Note: the PDK is modified. The flow below ran on IHP SG13G2 with a modified .lib file, in which the cells' delays, pin capacitances and power were randomly rescaled. The results are therefore not those of the original IHP SG13G2. The other PDK files (.lef, .gds, wire RC) are unchanged.

--- src/rtl/pc_next_unit.sv ---
// pc_next_unit
//   Next-address stage feeding the program counter's parallel load input.
//   Selects, in priority order, stall / return / call / jump / branch /
//   sequential increment, and keeps a small return-address stack (RAS)
//   for call/return with sticky overflow/underflow flags.
//
// Ports
//   clock_reg      : clock, state updates on rising edge
//   reset          : asynchronous, active-low clear of all state
//   pc             : current program counter value
//   stall          : hold pc, no stack change
//   branch_taken   : relative branch, target = pc + 1 + branch_offset
//   branch_offset  : two's-complement branch offset
//   jump           : absolute jump to jump_addr
//   call           : push pc + 1, go to jump_addr
//   ret            : pop RAS top into pc_next
//   jump_addr      : absolute target for jump/call
//   clear_err      : synchronous clear of sticky flags
//   pc_next        : combinational next PC
//   ras_count      : valid RAS entries (0..DEPTH)
//   ras_full       : ras_count == DEPTH
//   ras_empty      : ras_count == 0
//   overflow       : sticky, call attempted with RAS full
//   underflow      : sticky, return attempted with RAS empty

module pc_next_unit #(
    parameter int WIDTH = 8,
    parameter int DEPTH = 4,
    parameter int SPW   = 2
) (
    input  logic             clock_reg,
    input  logic             reset,
    input  logic [WIDTH-1:0] pc,
    input  logic             stall,
    input  logic             branch_taken,
    input  logic [WIDTH-1:0] branch_offset,
    input  logic             jump,
    input  logic             call,
    input  logic             ret,
    input  logic [WIDTH-1:0] jump_addr,
    input  logic             clear_err,
    output logic [WIDTH-1:0] pc_next,
    output logic [SPW:0]     ras_count,
    output logic             ras_full,
    output logic             ras_empty,
    output logic             overflow,
    output logic             underflow
);

    logic [WIDTH-1:0] ras_mem [DEPTH];
    logic [SPW:0]     count_q;
    logic             overflow_q;
    logic             underflow_q;

    logic [WIDTH-1:0] inc;
    logic [SPW:0]     top_tmp;
    logic [SPW-1:0]   top_idx;
    logic [SPW-1:0]   push_idx;
    logic             is_empty;
    logic             is_full;

    logic             do_push;
    logic             do_pop;
    logic             set_ovf;
    logic             set_unf;

    assign inc      = pc + WIDTH'(1);
    assign is_empty = (count_q == '0);
    assign is_full  = (count_q == (SPW+1)'(DEPTH));

    // Top entry lives at count-1; only meaningful when non-empty. The next
    // free slot is count itself, which fits in SPW bits whenever not full.
    assign top_tmp  = count_q - (SPW+1)'(1);
    assign top_idx  = top_tmp[SPW-1:0];
    assign push_idx = count_q[SPW-1:0];

    always_comb begin
        pc_next = inc;
        do_push = 1'b0;
        do_pop  = 1'b0;
        set_ovf = 1'b0;
        set_unf = 1'b0;
        if (stall) begin
            pc_next = pc;
        end else if (ret) begin
            if (is_empty) begin
                pc_next = inc;
                set_unf = 1'b1;
            end else begin
                pc_next = ras_mem[top_idx];
                do_pop  = 1'b1;
            end
        end else if (call) begin
            pc_next = jump_addr;
            if (is_full) begin
                set_ovf = 1'b1;
            end else begin
                do_push = 1'b1;
            end
        end else if (jump) begin
            pc_next = jump_addr;
        end else if (branch_taken) begin
            pc_next = inc + branch_offset;
        end
    end

    always_ff @(posedge clock_reg or negedge reset) begin
        if (!reset) begin
            count_q     <= '0;
            overflow_q  <= 1'b0;
            underflow_q <= 1'b0;
            for (int i = 0; i < DEPTH; i++) begin
                ras_mem[i] <= '0;
            end
        end else begin
            if (do_push) begin
                ras_mem[push_idx] <= inc;
                count_q           <= count_q + (SPW+1)'(1);
            end else if (do_pop) begin
                count_q <= top_tmp;
            end
            // A new error in the same cycle as clear_err keeps the flag set.
            overflow_q  <= set_ovf | (overflow_q  & ~clear_err);
            underflow_q <= set_unf | (underflow_q & ~clear_err);
        end
    end

    assign ras_count = count_q;
    assign ras_full  = is_full;
    assign ras_empty = is_empty;
    assign overflow  = overflow_q;
    assign underflow = underflow_q;

endmodule

--- config.mk ---
export PLATFORM = ihp-sg13g2
export DESIGN_NAME = pc_next_unit
export DESIGN_NICKNAME = d
export VERILOG_FILES = /design/src/rtl/pc_next_unit.sv
export SDC_FILE = /design/constraint.sdc
export NUM_CORES = 1
export LEC_CHECK = 0
export BUFFER_PORTS_ARGS = -buffer_cell sg13g2_buf_2
export CAP_MARGIN = 20
export CORE_MARGIN = 18
export CORE_UTILIZATION = 47
export DETAILED_ROUTE_END_ITERATION = 7
export GPL_ROUTABILITY_DRIVEN = 1
export GPL_TIMING_DRIVEN = 0
export LIB_FILES = /design/modified/sg13g2_stdcell_typ_1p20V_25C.lib
export PLACE_DENSITY = 0.69
export SLEW_MARGIN = 20
export SYNTH_ARGS = -nofsm -noshare
export SYNTH_HDL_FRONTEND = slang
export SYNTH_SLANG_ARGS = --single-unit
--- constraint.sdc ---
create_clock -name clock_reg -period 2.6 [get_ports clock_reg]
set_input_delay 0.13 -clock clock_reg [delete_from_list [all_inputs] [get_ports clock_reg]]
set_output_delay 0.13 -clock clock_reg [all_outputs]
set_load 0.1 [all_outputs]
--- ihp-sg13g2_excerpts/config.mk ---
# Some lines of ihp-sg13g2/config.mk
# A value set with ?= is a default, which the design's own settings replace.
export DONT_USE_CELLS += \
sg13g2_lgcp_1 \
sg13g2_sighold \
sg13g2_slgcp_1 \
sg13g2_dfrbp_2
export IO_PLACER_V ?= Metal2
export IO_PLACER_H ?= Metal3
export CORE_MARGIN ?= 17.5
export PLACE_DENSITY ?= 0.65
export MIN_ROUTING_LAYER    ?= Metal2
export MAX_ROUTING_LAYER    ?= Metal5
--- ihp-sg13g2_excerpts/tech.lef ---
# Some lines of ihp-sg13g2/lef/sg13g2_tech.lef
LAYER Metal2
  TYPE ROUTING ;
  DIRECTION VERTICAL ;
  PITCH 0.48 ;
  WIDTH 0.20 ;
END Metal2
LAYER Metal3
  TYPE ROUTING ;
  DIRECTION HORIZONTAL ;
  PITCH 0.42 ;
  WIDTH 0.20 ;
END Metal3
LAYER Metal4
  TYPE ROUTING ;
  DIRECTION VERTICAL ;
  PITCH 0.48 ;
  WIDTH 0.20 ;
END Metal4
LAYER Metal5
  TYPE ROUTING ;
  DIRECTION HORIZONTAL ;
  PITCH 0.42 ;
  WIDTH 0.20 ;
END Metal5
# Some lines of ihp-sg13g2/lef/sg13g2_stdcell.lef
SITE CoreSite
  CLASS CORE ;
  SIZE 0.48 BY 3.78 ;
END CoreSite
--- ihp-sg13g2_excerpts/setRC.tcl ---
# Some lines of ihp-sg13g2/setRC.tcl
# Resistance in kohm and capacitance in pF, per um of wire. Final timing uses extracted values instead.
set_layer_rc -layer Metal2 -resistance 2.53519E-03 -capacitance 1.69121E-04
set_layer_rc -layer Metal3 -resistance 1.54329E-03 -capacitance 1.82832E-04
set_layer_rc -layer Metal4 -resistance 6.31424E-04 -capacitance 1.66454E-04
set_layer_rc -layer Metal5 -resistance 6.84051E-04 -capacitance 8.57431E-05
set_wire_rc -signal -resistance 2.07259E-03 -capacitance 1.73072E-04
set_wire_rc -clock -resistance 2.48603E-03 -capacitance 1.44812E-04
--- ihp-sg13g2_excerpts/modified/cells.lib ---
/* Modified .lib (not the original IHP SG13G2 values) */
/* Excerpt of the modified library that the flow read. Cells: for some kinds of gate, the type with
   the most total area after synthesis of run 1. Some cells of the worst setup path after synthesis
   of run 1 are included. Delay tables are given for some arcs of that path, cut to the rows and
   columns near its slews and loads. Where several tables fit an arc's edges, the slowest sets its
   delay; tables that set no delay on this path are left out. The other tables are samples, cut to
   their first index points. Everything else is left out. */
/* /design/modified/sg13g2_stdcell_typ_1p20V_25C.lib (modified) */
library (sg13g2_stdcell_typ_1p20V_25C) {
  delay_model : table_lookup;
  capacitive_load_unit (1,pf);
  leakage_power_unit : "1pW";
  time_unit : "1ns";
  voltage_unit : "1V";
  nom_voltage : 1.2;
  power_lut_template (POWER_7x7ds1) {
    variable_1 : input_transition_time;
    variable_2 : total_output_net_capacitance;
  }
  lu_table_template (TIMING_DELAY_7x7ds1) {
    variable_1 : input_net_transition;
    variable_2 : total_output_net_capacitance;
  }
  power_lut_template (passive_POWER_7x1ds1) {
    variable_1 : input_transition_time;
  }
  cell (sg13g2_a21oi_1) {
    area : 9.072;
    cell_leakage_power : 49.2251;
    pin (Y) {
      direction : "output";
      function : "!((A1*A2)+B1)";
      max_capacitance : 0.3;
      timing () {
        related_pin : "B1";
        timing_sense : negative_unate;
        timing_type : combinational;
        when : "(A1 * !A2)";
        cell_rise (TIMING_DELAY_7x7ds1) {
          index_1 ("0.0186, 0.0966, 0.174");
          index_2 ("0.001, 0.0234, 0.039");
          values ( \
            "0.0411542, 0.16543, 0.249668", \
            "0.066471, 0.198201, 0.282669", \
            "0.0818984, 0.229452, 0.314801" \
          );
        }
      }
    }
    pin (A1) {
      direction : "input";
      capacitance : 0.00325503;
    }
    pin (A2) {
      direction : "input";
      capacitance : 0.00329345;
    }
    pin (B1) {
      direction : "input";
      capacitance : 0.00310855;
    }
  }
  cell (sg13g2_and2_1) {
    area : 9.072;
    cell_leakage_power : 115.592;
    pin (X) {
      direction : "output";
      function : "(A*B)";
      max_capacitance : 0.3;
      timing () {
        related_pin : "A";
        timing_sense : positive_unate;
        timing_type : combinational;
        cell_rise (TIMING_DELAY_7x7ds1) {
          index_1 ("0.0186, 0.0966, 0.174");
          index_2 ("0.001, 0.0234");
          values ( \
            "0.0563529, 0.11482", \
            "0.0837141, 0.143008", \
            "0.101669, 0.161666" \
          );
        }
      }
    }
    pin (A) {
      direction : "input";
      capacitance : 0.0033816;
    }
    pin (B) {
      direction : "input";
      capacitance : 0.00337304;
    }
  }
  cell (sg13g2_buf_1) {
    area : 7.2576;
    cell_leakage_power : 92.6663;
    pin (X) {
      direction : "output";
      function : "A";
      max_capacitance : 0.3;
      timing () {
        related_pin : "A";
        timing_sense : positive_unate;
        timing_type : combinational;
        cell_fall (TIMING_DELAY_7x7ds1) {
          index_1 ("0.174, 0.3294");
          index_2 ("0.039, 0.0648");
          values ( \
            "0.160803, 0.207453", \
            "0.185937, 0.232639" \
          );
        }
      }
    }
    pin (A) {
      direction : "input";
      capacitance : 0.00258026;
    }
  }
  cell (sg13g2_dfrbpq_1) {
    area : 48.9888;
    cell_leakage_power : 393.097;
    pin (Q) {
      direction : "output";
      function : "IQ";
      max_capacitance : 0.3;
      timing () {
        related_pin : "CLK";
        timing_sense : non_unate;
        timing_type : rising_edge;
        cell_fall (TIMING_DELAY_7x7ds1) {
          index_1 ("0.0186, 0.0966, 0.174");
          index_2 ("0.0648, 0.108");
          values ( \
            "0.249713, 0.329056", \
            "0.281122, 0.36034", \
            "0.302036, 0.381251" \
          );
        }
      }
    }
    pin (CLK) {
      direction : "input";
      capacitance : 0.00265889;
      internal_power () {
        rise_power (passive_POWER_7x1ds1) {
          index_1 ("0.0186, 0.0966");
          values ( \
            "0.0141399, 0.0136454" \
          );
        }
      }
    }
    pin (D) {
      direction : "input";
      capacitance : 0.00136284;
    }
    pin (RESET_B) {
      direction : "input";
      capacitance : 0.00488319;
    }
    ff (IQ,IQN) {
      clear : "RESET_B'";
      clocked_on : "CLK";
      next_state : "D";
    }
  }
  cell (sg13g2_inv_1) {
    area : 5.4432;
    cell_leakage_power : 47.8824;
    pin (Y) {
      direction : "output";
      function : "!(A)";
      max_capacitance : 0.3;
      timing () {
        related_pin : "A";
        timing_sense : negative_unate;
        timing_type : combinational;
        cell_rise (TIMING_DELAY_7x7ds1) {
          index_1 ("0.0186, 0.0966");
          index_2 ("0.0648, 0.108, 0.18");
          values ( \
            "0.2055, 0.328472, 0.533718", \
            "0.25127, 0.374351, 0.580454" \
          );
        }
      }
    }
    pin (A) {
      direction : "input";
      capacitance : 0.00289612;
    }
  }
  cell (sg13g2_mux4_1) {
    area : 38.1024;
    cell_leakage_power : 385.929;
    pin (X) {
      direction : "output";
      function : "(A0*(!S0*!S1))+(A1*(S0*!S1))+(A2*(!S0*S1))+(A3*(S0*S1))";
      max_capacitance : 0.3;
      timing () {
        related_pin : "A0";
        timing_sense : positive_unate;
        timing_type : combinational;
        cell_rise (TIMING_DELAY_7x7ds1) {
          index_1 ("0.0186, 0.0966, 0.174");
          index_2 ("0.001, 0.0234");
          values ( \
            "0.120994, 0.191114", \
            "0.149992, 0.220231", \
            "0.174243, 0.245316" \
          );
        }
      }
    }
    pin (A0) {
      direction : "input";
      capacitance : 0.00258763;
    }
    pin (A1) {
      direction : "input";
      capacitance : 0.00256656;
    }
    pin (A2) {
      direction : "input";
      capacitance : 0.00258638;
    }
    pin (A3) {
      direction : "input";
      capacitance : 0.00264381;
    }
    pin (S0) {
      direction : "input";
      capacitance : 0.00767137;
    }
    pin (S1) {
      direction : "input";
      capacitance : 0.00466679;
    }
  }
  cell (sg13g2_nand2_1) {
    area : 7.2576;
    cell_leakage_power : 54.4346;
    pin (Y) {
      direction : "output";
      function : "!(A*B)";
      max_capacitance : 0.3;
      timing () {
        related_pin : "B";
        timing_sense : negative_unate;
        timing_type : combinational;
        cell_fall (TIMING_DELAY_7x7ds1) {
          index_1 ("0.0186, 0.0966, 0.174");
          index_2 ("0.001, 0.0234, 0.039");
          values ( \
            "0.0266463, 0.097413, 0.145813", \
            "0.0453677, 0.125446, 0.174441", \
            "0.0562181, 0.149233, 0.200642" \
          );
        }
      }
      internal_power () {
        related_pin : "B";
        rise_power (POWER_7x7ds1) {
          index_1 ("0.0186, 0.0966, 0.174");
          index_2 ("0.001, 0.0234, 0.039");
          values ( \
            "0.00237851, 0.00255841, 0.00252831", \
            "0.00219249, 0.00239242, 0.00239876", \
            "0.00233435, 0.00231723, 0.00236247" \
          );
        }
      }
    }
    pin (A) {
      direction : "input";
      capacitance : 0.00317452;
    }
    pin (B) {
      direction : "input";
      capacitance : 0.00327593;
    }
  }
  cell (sg13g2_nor2_1) {
    area : 7.2576;
    cell_leakage_power : 39.8033;
    pin (Y) {
      direction : "output";
      function : "!(A+B)";
      max_capacitance : 0.3;
      timing () {
        related_pin : "A";
        timing_sense : negative_unate;
        timing_type : combinational;
        cell_fall (TIMING_DELAY_7x7ds1) {
          index_1 ("0.174, 0.3294, 0.6408, 1.263");
          index_2 ("0.001, 0.0234");
          values ( \
            "0.0545406, 0.130089", \
            "0.0710865, 0.173881", \
            "0.0934193, 0.238278", \
            "0.121873, 0.32814" \
          );
        }
      }
    }
    pin (A) {
      direction : "input";
      capacitance : 0.00261498;
    }
    pin (B) {
      direction : "input";
      capacitance : 0.00251039;
    }
  }
  cell (sg13g2_o21ai_1) {
    area : 9.072;
    cell_leakage_power : 81.0496;
    pin (Y) {
      direction : "output";
      function : "!((A1+A2)*B1)";
      max_capacitance : 0.3;
      timing () {
        related_pin : "B1";
        timing_sense : negative_unate;
        timing_type : combinational;
        when : "(!A1 * A2)";
        cell_fall (TIMING_DELAY_7x7ds1) {
          index_1 ("0.0186, 0.0966, 0.174");
          index_2 ("0.001, 0.0234");
          values ( \
            "0.0250367, 0.102845", \
            "0.0420813, 0.135222", \
            "0.0511323, 0.1629" \
          );
        }
      }
      internal_power () {
        related_pin : "B1";
        rise_power (POWER_7x7ds1) {
          index_1 ("0.0186, 0.0966, 0.174");
          index_2 ("0.001, 0.0234, 0.039");
          values ( \
            "0.00222672, 0.00290197, 0.00289195", \
            "0.00202507, 0.00259164, 0.00264287", \
            "0.00222003, 0.00240144, 0.00258072" \
          );
        }
      }
    }
    pin (A1) {
      direction : "input";
      capacitance : 0.00394471;
    }
    pin (A2) {
      direction : "input";
      capacitance : 0.0039085;
    }
    pin (B1) {
      direction : "input";
      capacitance : 0.00375527;
    }
  }
  cell (sg13g2_or3_1) {
    area : 12.7008;
    cell_leakage_power : 114.608;
    pin (X) {
      direction : "output";
      function : "(A+B+C)";
      max_capacitance : 0.3;
      timing () {
        related_pin : "A";
        timing_sense : positive_unate;
        timing_type : combinational;
        cell_rise (TIMING_DELAY_7x7ds1) {
          index_1 ("0.0186, 0.0966");
          index_2 ("0.001, 0.0234");
          values ( \
            "0.0432528, 0.088572", \
            "0.0706461, 0.11623" \
          );
        }
      }
    }
    pin (A) {
      direction : "input";
      capacitance : 0.0033725;
    }
    pin (B) {
      direction : "input";
      capacitance : 0.00328592;
    }
    pin (C) {
      direction : "input";
      capacitance : 0.003124;
    }
  }
  cell (sg13g2_xnor2_1) {
    area : 14.5152;
    cell_leakage_power : 165.552;
    pin (Y) {
      direction : "output";
      function : "!(A^B)";
      max_capacitance : 0.3;
      timing () {
        related_pin : "A";
        timing_sense : non_unate;
        timing_type : combinational;
        cell_rise (TIMING_DELAY_7x7ds1) {
          index_1 ("0.0186, 0.0966, 0.174");
          index_2 ("0.001, 0.0234, 0.039");
          values ( \
            "0.0527642, 0.180823, 0.268057", \
            "0.0794797, 0.212026, 0.299613", \
            "0.0960758, 0.238976, 0.32732" \
          );
        }
      }
    }
    pin (A) {
      direction : "input";
      capacitance : 0.0069148;
    }
    pin (B) {
      direction : "input";
      capacitance : 0.00625862;
    }
  }
}
Results with the modified .lib:
The excerpt's cells in the synthesized netlist of run 1

Instances and area:

| cell                          | count | area of all instances (µm²) |
|---|---|---|
| dfrbpq_1                      | 37    | 1,812.6 |
| o21ai_1                       | 67    | 607.8 |
| nand2_1                       | 61    | 442.7 |
| mux4_1                        | 9     | 342.9 |
| xnor2_1                       | 11    | 159.7 |
| a21oi_1                       | 17    | 154.2 |
| buf_1                         | 21    | 152.4 |
| nor2_1                        | 12    | 87.1 |
| inv_1                         | 13    | 70.8 |
| and2_1                        | 6     | 54.4 |
| or3_1                         | 2     | 25.4 |
| types not in the excerpt (19) | 68    | 779.9 |
| total                         | 324   | 4,690.0 |

Worst setup path after synthesis of run 1, arc by arc

Ideal clock, no wire load.

Path kind: register -> output
Clock arrival at the launching flip-flop: 0.0000 ns

Arc by arc:

| cell     | arc      | transitions  | input slew (ns) | load capacitance (pF) | cell delay (ns) | arrival at the output (ns) |
|---|---|---|---|---|---|---|
| dfrbpq_1 | CLK -> Q | rise -> fall | 0.0000          | 0.1026                | 0.3116          | 0.3116 |
| buf_1    | A -> X   | fall -> fall | 0.2614          | 0.0486                | 0.1923          | 0.5039 |
| nor2_1   | A -> Y   | fall -> rise | 0.1271          | 0.0103                | 0.1068          | 0.6106 |
| nand2_1  | B -> Y   | rise -> fall | 0.0918          | 0.0054                | 0.0598          | 0.6704 |
| inv_1    | A -> Y   | fall -> rise | 0.0456          | 0.1266                | 0.3973          | 1.0677 |
| nor2_1   | A -> Y   | rise -> fall | 0.5305          | 0.0030                | 0.0973          | 1.1650 |
| a21oi_1  | B1 -> Y  | fall -> rise | 0.0761          | 0.0025                | 0.0685          | 1.2336 |
| nand2b_1 | A_N -> Y | rise -> rise | 0.0775          | 0.0039                | 0.0651          | 1.2987 |
| o21ai_1  | B1 -> Y  | rise -> fall | 0.0338          | 0.0037                | 0.0380          | 1.3367 |
| o21ai_1  | A2 -> Y  | fall -> rise | 0.0434          | 0.1000                | 0.6183          | 1.9551 |

Arrival time: 1.9551 ns
Data required time: 2.4700 ns
Setup slack: 0.5149 ns

Results with the modified .lib:
==> results.md, run 1 <==
* DR pass1 iterations at 4
* Clock sink count at 37
* Root Buffer: buf_4
* DRC at 0
* Metal4 wire length at 235 um
* Synth Register Bits at 37
* Syn Nets at 356
* Cell taking the most area after synthesis: dfrbpq_1
* Avg Inst Size Synth at 14.5 sq um
* FMAX at 528 MHz
* Port Buffer Count at 44
* Post-layout nets at 436
* Slowest cell on crit path: and3_2
* Main synth FF type: dfrbpq_1
* Min-delay src: clear_err
* Critical Path AT at 1.76 ns
* Total CTS buffers at 9
* Pwr/cell area at 511 nW/um^2
* Post-synth top area share at 0.386
* Die area at 18500 sq um
* Gr usage total at 0.0808
* Vias at 2584
* Mapped Area at 4690 sq um
* Crit Path Max Fanout at 8
* Hold Path Depth at 3
* Final min period at 1.89 ns
* Final Power at 0.00277 W
* Area Overhead vs Synth at 15.5%
* WL final at 10.6 mm
* Initial Util at 0.480
* Gate Count Post-Synth at 324
* CTS tree: done
* Clk Latency, worst-skew pair at 0.18 ns
* MaxCap Viol Count at 0
* Worst r2r dst: ras_mem[15]
* Vias in the first global route at 2588
* Rows at 26
* Post-cts hold buffer count at 0
* Core area at 9770 sq um
* Dpl hpwl at 8.46 mm
* Hold Path Sink: underflow
* First-pass GRT wire length at 16.5 mm
* Hold WC Path Type: in -> reg
* Vert. Die Dim at 136 um
* Initial antenna violation count at 0
* N_diodes at 0
* Lkg Pwr at 234 nW
* Crit. End Element: primary output
* R2r setup slk at 1.10 ns
* Sequential cell area fraction in the yosys report at 0.386
* WL Metal3 at 4.68 mm
* Final clock skew at 0.00513 ns
* Post-synth cell types at 30
* Post-route clock period utilization at 0.729
* Worst-Margin Slew at 0.381 ns
* Critical Path Source Type: input port
* Post-synth top cells: o21ai_1, nand2_1, dfrbpq_1
* I/O pin count at 47
* YS warnings at 1
* Worst Reg-to-Reg Cells at 10
* Reg clk slew, reported paths at 0.03 ns
* Max H-tree Level at 3
* Post-CTS Resized at 0
* Remaining global-route overflow at 0
* CP startpoint: pc[1]
* Crit path kind: in -> out
* Status: finished, final reports clean
* Maximum VDD drop at 4.67 mV
* Post-CTS Setup Bufs at 0
* DRT iter0 DRCs at 136
* Crit path required time at 2.47 ns
* Largest net degree at the start of global routing at 9
* Final ANT Viol Nets at 0
* CP peak stage delay at 0.20 ns
* Cell Chain, Critical Path: buf_8 > buf_1 > and3_2 > and3_1 > buf_2 > nand3_1 > xor2_1 > buf_1 > o21ai_1 > a221oi_1 > or2_1 > nand4_1 > buf_2
* RSZ-0062 raised after global routing: false
* Wl on Metal2 at 5.72 mm
* Max-fanout violation count at 0
* Chip Width at 136 um
* Clk buf depth at 2
* Routed len/inst at 26.3 um
* Most frequent cell after synthesis: o21ai_1
* Share of post-route cells with drive strength above 1 at 0.143
* Vias per Instance at 6.38
* Endpoints failing setup at 0
* Slew HR at 0.848
* Worst r2r src: ras_count[0]
* Final slew viol count at 0
* Tap Count at 0
* Fin Setup TNS at 0 ns
* Dominant cells by area after synthesis: dfrbpq_1, o21ai_1, nand2_1, mux4_1, xnor2_1
* Gpl congestion at 0.490
* Hold violation count in the final report at 0
## where the power goes
group,switching (W),internal [W],total (W)
Combinational,0.000614,0.000376,0.000989
Clock,0.000130,0.000149,0.000280
Sequential,0.0000825,0.00142,0.00150
Total,0.000826,0.00194,0.00277
## critical path, delay by kind of cell
kind / cells / cell delay (ns)
buffers and inverters: 5 / 0.64
and+or+nand+nor: 5 / 0.59
AOI/OAI and AO/OA: 2 / 0.21
xor gates and xnor gates: 1 / 0.19
## final cells by class
type	instances	area, sq um
fillers	583	4350
multi-input cells	250	2610
flip-flops and latches	37	1810
repair buffers	69	581
plain buffers	24	194
clock buffers	9	131
inverters	13	70.8
clock inverters	3	16.3
## worst max-delay path by stage
stage / end / slack (ns) / depth (start not counted)
CTS: pc_next[7] / 0.72 / 13
floorplan: pc_next[3] / 0.51 / 9
detailed placement: pc_next[7] / 0.72 / 13
global route: pc_next[7] / 0.58 / 13
finish: pc_next[7] / 0.71 / 13
global placement: pc_next[7] / 0.82 / 11
## layer usage
layer	share of wire	global-route usage	vias to the layer above
Metal2	0.54	0.206	1184
Metal3	0.44	0.126	60
Metal5	0	0	-
Metal1	-	-	1340
Metal4	0.022	0	0
## through the flow
stage / util / worst slack (ns) / instance area [sq um] / cells / hold WS [ns]
2_1_floorplan: - / 0.515 / 4690 / 324 / 0.211
3_3_place_gp: 0.521 / 0.824 / 5090 / 368 / 0.220
3_5_place_dp: 0.540 / 0.724 / 5270 / 393 / 0.225
4_1_cts: 0.555 / 0.716 / 5420 / 405 / 0.100
5_1_grt: 0.555 / 0.578 / 5420 / 405 / 0.105
6_report: 0.555 / 0.706 / 5420 / 405 / 0.107
## cells in the final DEF, fill, tap and decap left out, types with 2 or more instances in the layout
cell	synthesis	layout
a221oi_1	7	7
and3_1	3	3
buf_2	2	46
nand2_1	61	61
inv_1	13	16
buf_1	21	46
nand2b_1	8	8
or3_1	2	2
and2_1	6	6
a21o_1	2	2
nor3_1	4	4
buf_4	0	9
nor2_1	12	12
nor2b_1	6	6
a22oi_1	7	7
nand3b_1	4	4
xor2_1	4	4
and4_1	2	2
dfrbpq_1	37	37
o21ai_1	67	67
nand3_1	9	9
xnor2_1	11	11
nand4_1	3	3
or2_1	2	2
a21oi_1	17	17
mux4_1	9	9
## cell families (layout without fill, tap and decap cells)
group,Yosys count,in the layout,synth area share
mux,10,10,0.0770
buf+inv,37,118,0.0565
compound gates,100,100,0.206
simple gates,125,125,0.228
xor+xnor,15,15,0.0464
flops,37,37,0.386
## state kept, by name, summed over array words and instances, names as in the netlist
register,cells
ras_mem,32
overflow,1
ras_count,3
underflow,1
No activity file was read; power rests on OpenSTA's default activity.
==> inputs of run 2 (changes only) <==
--- a/config.mk
+++ b/config.mk
@@ -5,6 +5,7 @@
 export SDC_FILE = /design/constraint.sdc
 export NUM_CORES = 1
 export LEC_CHECK = 0
+export ABC_AREA = 1
 export BUFFER_PORTS_ARGS = -buffer_cell sg13g2_buf_2
 export CAP_MARGIN = 20
 export CORE_MARGIN = 18
@@ -13,7 +14,7 @@
 export GPL_ROUTABILITY_DRIVEN = 1
 export GPL_TIMING_DRIVEN = 0
 export LIB_FILES = /design/modified/sg13g2_stdcell_typ_1p20V_25C.lib
-export PLACE_DENSITY = 0.69
+export PLACE_DENSITY = 0.7
 export SLEW_MARGIN = 20
 export SYNTH_ARGS = -nofsm -noshare
 export SYNTH_HDL_FRONTEND = slang
==> constraint.sdc (replaced) <==
create_clock -name clock_reg -period 1.8 [get_ports clock_reg]
set_input_delay 0.09 -clock clock_reg [delete_from_list [all_inputs] [get_ports clock_reg]]
set_output_delay 0.09 -clock clock_reg [all_outputs]
set_load 0.1 [all_outputs]
Results with the modified .lib:
==> run 2 against run 1 <==
Count of clock-buffer cells in the layout up 4. Final cell count is 2.2% higher. Utilization rose by 3.0 points. Sequential cell count is the same. Critical path depth grew 9. Die area decreased by 7.1%. Global-route usage decreased by 0.36 points. Sequential share of layout area up 2.7 points. Power up 41%. Cell area fell by 7.4%. Largest power group unchanged. Highest routed layer unchanged.
==> results.md, run 2 <==
* DRC at 0 (unchanged)
* Mapped Area at 4240 sq um (-9.6%)
* Total CTS buffers at 9 (unchanged)
* Clock sink count at 37 (unchanged)
* Avg Inst Size Synth at 12.8 sq um (-11%)
* Crit path required time at 1.71 ns (-0.76 ns)
* Syn Nets at 362 (+1.7%)
* Gpl congestion at 0.549 (+12%)
* Vert. Die Dim at 131 um (-3.6%)
* Worst setup margin at 0.196 ns (-0.509 ns)
* Post-route cell area at 5020 sq um (-7.4%)
* Maximum VDD drop at 5.26 mV (+13%)
* Crit Path Max Fanout at 7 (-1)
* Worst-Margin Slew at 0.281 ns (-0.100 ns)
* Largest Register: ras_mem
* I/O pin count at 47 (unchanged)
* Crit. End Element: primary output
* Gate Count Post-Synth at 330 (+1.9%)
* Most frequent cells in the layout: nand2_1, nor2_1, buf_2
* Endpoints failing setup at 0 (unchanged)
* Final min period at 1.60 ns
* Worst Reg-to-Reg Cells at 10 (unchanged)
* Vias per Instance at 5.93 (-7.0%)
* Status: finished, final reports clean
* Die area at 17200 sq um (-7.1%)
* Reg clk slew, reported paths at 0.03 ns (about the same)
* FMAX at 624 MHz
* Post-synth cell types at 23 (-23%)
* Critical Path AT at 1.51 ns (-0.25 ns)
* Vias at 2457 (-4.9%)
* Largest net degree at the start of global routing at 9 (unchanged)
* CP Depth at 22 (+9)
* RSZ-0062 raised after global routing: false
* Post-cts hold buffer count at 0 (unchanged)
* DRT iter0 DRCs at 100 (-26%)
* Final clock skew at 0.00622 ns (+0.00109 ns)
* Synth Register Bits at 37 (unchanged)
* Post-layout nets at 441 (+1.1%)
* Hold Path Depth at 2 (-1)
* CP delay by family, top: simple AND/OR/NAND/NOR gates
* Min-delay src: clear_err
* Clk Latency, worst-skew pair at 0.18 ns (about the same)
* Area Overhead vs Synth at 18.4%
* Vias in the first global route at 2502 (-3.3%)
* Final slew viol count at 0 (unchanged)
* Tap Count at 0 (unchanged)
* Final ANT Viol Nets at 0 (unchanged)
* WL final at 9.36 mm (-12%)
* Post-route clock period utilization at 0.891
* Routed len/inst at 22.6 um (-14%)
* Slew HR at 0.888 (+0.0400)
* Lkg Pwr at 191 nW (-18%)
* Number of cells in the design after placement at 392 (-0.25%)
* Slowest cell on crit path: buf_2
* Setup WS pre-CTS at 0.0910 ns (-0.633 ns)
* Dpl hpwl at 7.51 mm (-11%)
* Sequential cell area fraction in the yosys report at 0.428 (+0.0412)
* Clk buf depth at 2 (unchanged)
* Final Instance Count excl. Fillers at 414 (+2.2%)
* MaxCap Viol Count at 0 (unchanged)
* Core area at 8580 sq um (-12%)
* Post-synth top cells: nand2_1, nor2_1, inv_1
* R2r setup slk at 0.44 ns (-0.66 ns)
* Critical Path Source Type: input port
* Hold Path Sink: underflow
* Initial antenna violation count at 0 (unchanged)
* Main synth FF type: dfrbpq_1
* Number of flip-flops in the largest register at 32 (unchanged)
* Final Power at 0.00391 W (+41%)
* Max H-tree Level at 3 (unchanged)
* Pwr/cell area at 778 nW/um^2 (+52%)
* Remaining global-route overflow at 0 (unchanged)
* Cell Chain, Critical Path: buf_2 > nand3_1 > nor2_2 > inv_1 > nand2_2 > nor2_1 > nor2_1 > nor2b_1 > nor2_1 > nor2_1 > nor2_1 > nor2b_1 > nor2_1 > nor2b_2 > nor2_2 > nor2_2 > nor3_1 > nor2b_2 > nand2_1 > nand2_1 > nand2_1 > buf_2
* Root Buffer: buf_4
* First-pass GRT wire length at 15.0 mm (-9.5%)
* Hold WC Path Type: in -> reg
* Fin Setup TNS at 0 ns (unchanged)
* Gr usage total at 0.0772 (-0.00359)
* Placed cell areas at 4790 sq um (-9.2%)
* Worst r2r dst: ras_mem[28]
* Initial Util at 0.494 (+0.0138)
* Crit path kind: in -> out
* Max-fanout violation count at 0 (unchanged)
* DR pass1 iterations at 4 (unchanged)
* Cell seen most often among critical-path stages: nor2_1
* N_diodes at 0 (unchanged)
* Port Buffer Count at 45 (+2.3%)
* YS warnings at 1 (unchanged)
* Most common cell after layout, fill and taps aside: nand2_1
* CTS tree: done
* Hold violation count in the final report at 0 (unchanged)
* Cell taking the most area after synthesis: dfrbpq_1
* Dominant cells by area after synthesis: dfrbpq_1, nand2_1, nor2_1, a21oi_1, inv_1
* Chip Width at 131 um (-3.6%)
* WP buf/inv at 3 (-2)
* CP peak stage delay at 0.15 ns (-0.05 ns)
* Share of post-route cells with drive strength above 1 at 0.179 (+0.0355)
* Post-synth top area share at 0.428 (+0.0412)
* Rows at 24 (-7.7%)
* Worst r2r src: ras_count[0]
[run 2: changes by cell type after synthesis, sizes merged, moves of 5 or more]
| cell | delta |
|---|---|
| a21oi | +26 |
| a22oi | +12 |
| and2 | -5 |
| buf | -19 |
| inv | +32 |
| mux4 | -9 |
| nand2 | -5 |
| nor2 | +47 |
| o21ai | -41 |
[run 2: timing repair]
| action | 4_1_cts | 5_1_grt |
|---|---|---|
| endpoints found under the setup margin | 0 | 2 |
| setup buffers | 0 | 6 |
| resized for setup | 0 | 3 |
[run 2: cell families (layout without fill, tap and decap cells)]
| family | count (synthesis) | count (layout) | share of synthesized area |
|---|---|---|---|
| AND/OR/NAND/NOR | 140 | 140 | 0.259 |
| AO/OA/AOI/OAI | 95 | 95 | 0.219 |
| flip-flops | 37 | 37 | 0.428 |
| buffers and inverters | 50 | 134 | 0.0676 |
| XOR/XNOR | 8 | 8 | 0.0274 |
[run 2: worst max path at each step]
stage                 startpoint         end  slack, ns
finish                     pc[1]  pc_next[7]       0.20
floorplan           ras_count[0]  pc_next[5]       0.04
detailed placement         pc[1]  pc_next[7]       0.09
global placement           pc[1]  pc_next[7]       0.13
global route        ras_count[0]  pc_next[6]      0.007
CTS                 ras_count[0]  pc_next[6]       0.04
[run 2: metal layers]
layer,up-vias,track usage,wire length (um)
Metal1,1283,-,-
Metal5,-,0,0
Metal4,0,0,331
Metal3,52,0.128,4470
Metal2,1122,0.188,4560
[run 2: power by group]
group | switching (W) | internal, W
Combinational | 0.000831 | 0.000382
Sequential | 0.000146 | 0.00211
Clock | 0.000192 | 0.000244
[run 2: cell type report]
type,instances,area [sq um]
inverters,45,247
multi-input cells,243,2160
clock inverters,3,16.3
fillers,502,3560
clock buffers,13,160
plain buffers,5,39.9
flip-flops and latches,37,1820
repair buffers,68,584
[run 2: worst reg2reg max path, stage delays in order (launching register included)]
cell and delay [ns]:
dfrbpq_2 0.17, nor2_2 0.07, buf_1 0.15, inv_1 0.12
nor2_2 0.09, inv_1 0.05, nor2_1 0.22, buf_1 0.13
buf_1 0.14, nor2_1 0.05, a21oi_1 0.07
[run 2: through the flow]
stage / utilization / hold WS (ns)
final: 0.585 / 0.0351
after global routing: 0.585 / 0.0199
after CTS: 0.578 / 0.0276
after detailed placement: 0.558 / 0.215
after global placement: 0.544 / 0.213
after floorplan: - / 0.156
==> inputs of run 3 (changes only) <==
--- a/config.mk
+++ b/config.mk
@@ -10,11 +10,12 @@
 export CAP_MARGIN = 20
 export CORE_MARGIN = 18
 export CORE_UTILIZATION = 47
+export CTS_CLUSTER_SIZE = 6
 export DETAILED_ROUTE_END_ITERATION = 7
 export GPL_ROUTABILITY_DRIVEN = 1
 export GPL_TIMING_DRIVEN = 0
 export LIB_FILES = /design/modified/sg13g2_stdcell_typ_1p20V_25C.lib
-export PLACE_DENSITY = 0.7
+export PLACE_DENSITY_LB_ADDON = 0.15
 export SLEW_MARGIN = 20
 export SYNTH_ARGS = -nofsm -noshare
 export SYNTH_HDL_FRONTEND = slang
Results with the modified .lib:
==> run 3 against run 2 <==
Critical path depth down 10. Register-to-register slack better by 0.02 ns. Critical endpoint is now pc_next[6]. Clock power about the same. Non-clock buffer count down 5. Routed wire length down 1.7%. Cell area down 0.76%. Final cell count down 1.2%. Sequential share of layout area up 0.28 points. Die area unchanged. Utilization down 0.44 points.
==> results.md, run 3 (synthesized netlist as in run 2, its figures left out) <==
* Status: finished, final reports clean
* Final Instance Count excl. Fillers at 409 (-1.2%)
* Hold Path Sink: underflow
* DRC at 0 (unchanged)
* Most common cell after layout, fill and taps aside: nand2_1
* Routed len/inst at 22.5 um (-0.45%)
* Logic pwr share at 0.311 (about the same)
* Chip Width at 131 um (unchanged)
* Largest Register: ras_mem
* Final slew viol count at 0 (unchanged)
* Sw Share at 0.300 (+0.000481)
* Worst r2r src: ras_count[0]
* Die area at 17200 sq um (unchanged)
* Lkg Pwr at 194 nW (+1.9%)
* Post-cts hold buffer count at 0 (unchanged)
* Critical Path Source Type: flop
* Pwr/cell area at 784 nW/um^2 (+0.75%)
* Metal4 wire length at 269 um (-19%)
* Critical Path AT at 1.56 ns (+0.05 ns)
* Slew HR at 0.902 (+0.0144)
* Slowest cell on crit path: dfrbpq_2
* Most frequent cells in the layout: nand2_1, nor2_1, inv_1, buf_2, a21oi_1
* Largest net degree at the start of global routing at 9 (unchanged)
* Worst-Margin Slew at 0.245 ns (-0.0360 ns)
* Cell seen most often among critical-path stages: inv_1
* DR pass1 iterations at 4 (unchanged)
* Final clock skew at 0.00492 ns (-0.00130 ns)
* Endpoints failing setup at 0 (unchanged)
* Post-route clock period utilization at 0.919 (+0.0276)
* DRT iter0 DRCs at 157 (+57%)
* Final ANT Viol Nets at 0 (unchanged)
* Clock network power share at 0.112 (about the same)
* Total CTS buffers at 9 (unchanged)
* Area Overhead vs Synth at 17.5%
* RSZ-0062 raised after global routing: false
* Clk buf depth at 2 (unchanged)
* R2r setup slk at 0.46 ns (+0.02 ns)
* Root Buffer: buf_4
* Psw at 0.00117 W (+0.15%)
* Max-fanout violation count at 0 (unchanged)
* Cell Chain, Critical Path: nor2_2 > buf_1 > inv_1 > nor2_2 > inv_1 > nor2_1 > inv_1 > nor2_2 > inv_1 > o21ai_1 > a21o_1 > buf_2
* WL final at 9.21 mm (-1.7%)
* Initial antenna violation count at 0 (unchanged)
* Share of post-route cells with drive strength above 1 at 0.178 (-0.000260)
* Dpl hpwl at 7.43 mm (-1.1%)
* FMAX at 605 MHz (-3.0%)
* Number of flip-flops in the largest register at 32 (unchanged)
* WL Metal3 at 4.49 mm (+0.47%)
* Placed cell areas at 4790 sq um (unchanged)
* Sequential fraction of design power at 0.577 (about the same)
* Hold violation count in the final report at 0 (unchanged)
* Crit Path Max Fanout at 8 (+1)
* Core area at 8580 sq um (unchanged)
* Vias at 2400 (-2.3%)
* Fin Setup TNS at 0 ns (unchanged)
* Port Buffer Count at 45 (unchanged)
* Final Power at 0.00390 W (about the same)
* Tap Count at 0 (unchanged)
* Initial Util at 0.494 (unchanged)
* Gpl congestion at 0.561 (+2.1%)
* Crit path required time at 1.71 ns (about the same)
* Clock sink count at 37 (unchanged)
* Maximum VDD drop at 9.25 mV (+76%)
* Rows at 24 (unchanged)
* N_diodes at 0 (unchanged)
* Vert. Die Dim at 131 um (unchanged)
* Crit path kind: reg -> out
* Vias per Instance at 5.87 (-1.1%)
* Clk Latency, worst-skew pair at 0.18 ns (about the same)
* Post-layout nets at 436 (-1.1%)
* Number of cells in the design after placement at 392 (unchanged)
* Vias in the first global route at 2467 (-1.4%)
* Min-delay src: clear_err
* I/O pin count at 47 (unchanged)
* Reg clk slew, reported paths at 0.03 ns (about the same)
* Hold Path Depth at 2 (unchanged)
* Max H-tree Level at 3 (unchanged)
* Crit. End Element: primary output
* Worst Reg-to-Reg Cells at 10 (unchanged)
* Pint at 0.00273 W (about the same)
* Final min period at 1.65 ns (+0.0498 ns)
* Post-route cell area at 4980 sq um (-0.76%)
* Hold WC Path Type: in -> reg
* Gr usage total at 0.0754 (-0.00176)
* Wl on Metal2 at 4.45 mm (-2.5%)
* CP peak stage delay at 0.17 ns (+0.02 ns)
* Remaining global-route overflow at 0 (unchanged)
* MaxCap Viol Count at 0 (unchanged)
* Worst r2r dst: ras_mem[27]
* CTS tree: done
* First-pass GRT wire length at 14.7 mm (-1.7%)
-- run 3: cell count changes in the layout (fill, tap and decap cells not counted), sizes merged --
cell	before	now
buf	86	81
-- run 3: worst max-delay path by stage --
stage	startpoint	end	slack (ns)	cells past startpoint
3_5_place_dp	pc[1]	pc_next[7]	0.09	16
4_1_cts	ras_count[0]	pc_next[6]	0.03	12
2_1_floorplan	ras_count[0]	pc_next[5]	0.04	7
6_report	ras_count[0]	pc_next[6]	0.15	12
5_1_grt	pc[1]	pc_next[5]	0.004	18
3_3_place_gp	pc[1]	pc_next[7]	0.15	16
-- run 3: repair_timing --
action                     4_1_cts  5_1_grt
setup buffers                    0        1
setup endpoints to repair        0        2
gates resized for setup          0        3
-- run 3: power groups by stage --
stage                     combinational, W  sequential, W  clock [W]
after floorplan                   0.000771        0.00236          0
after global placement             0.00115        0.00226          0
after detailed placement           0.00121        0.00226          0
after CTS                          0.00121        0.00225   0.000447
after global routing               0.00132        0.00228   0.000477
final                              0.00121        0.00225   0.000438
-- run 3: final cells by class --
cell class                 count  area [sq um]
inverter                      45           247
clock inverter                 3          16.3
fill                         498          3600
multi-input combinational    243          2160
clock buffer                  13           160
sequential                    37          1820
buffer                         5          39.9
timing repair buffer          63           546
-- run 3: critical path: cells and delay by family (launching register included) --
kind | cells | cell delay (ns)
buffers and inverters | 6 | 0.67
and+or+nand+nor | 4 | 0.36
AOI/OAI and AO/OA | 2 | 0.19
DFF | 1 | 0.17
-- run 3: stage by stage --
step	utilization	setup WS [ns]	hold slack, ns
detailed placement	0.558	0.0923	0.218
global route	0.581	0.00401	0.0312
floorplan	-	0.0432	0.156
CTS	0.578	0.0301	0.0315
finish	0.581	0.147	0.0336
global placement	0.544	0.153	0.215
-- run 3: layer usage --
metal,global-route usage,up-vias,part of all wire
Metal2,0.180,1074,0.48
Metal5,0,-,0
Metal1,-,1279,-
Metal4,0.00137,0,0.029
Metal3,0.127,47,0.49
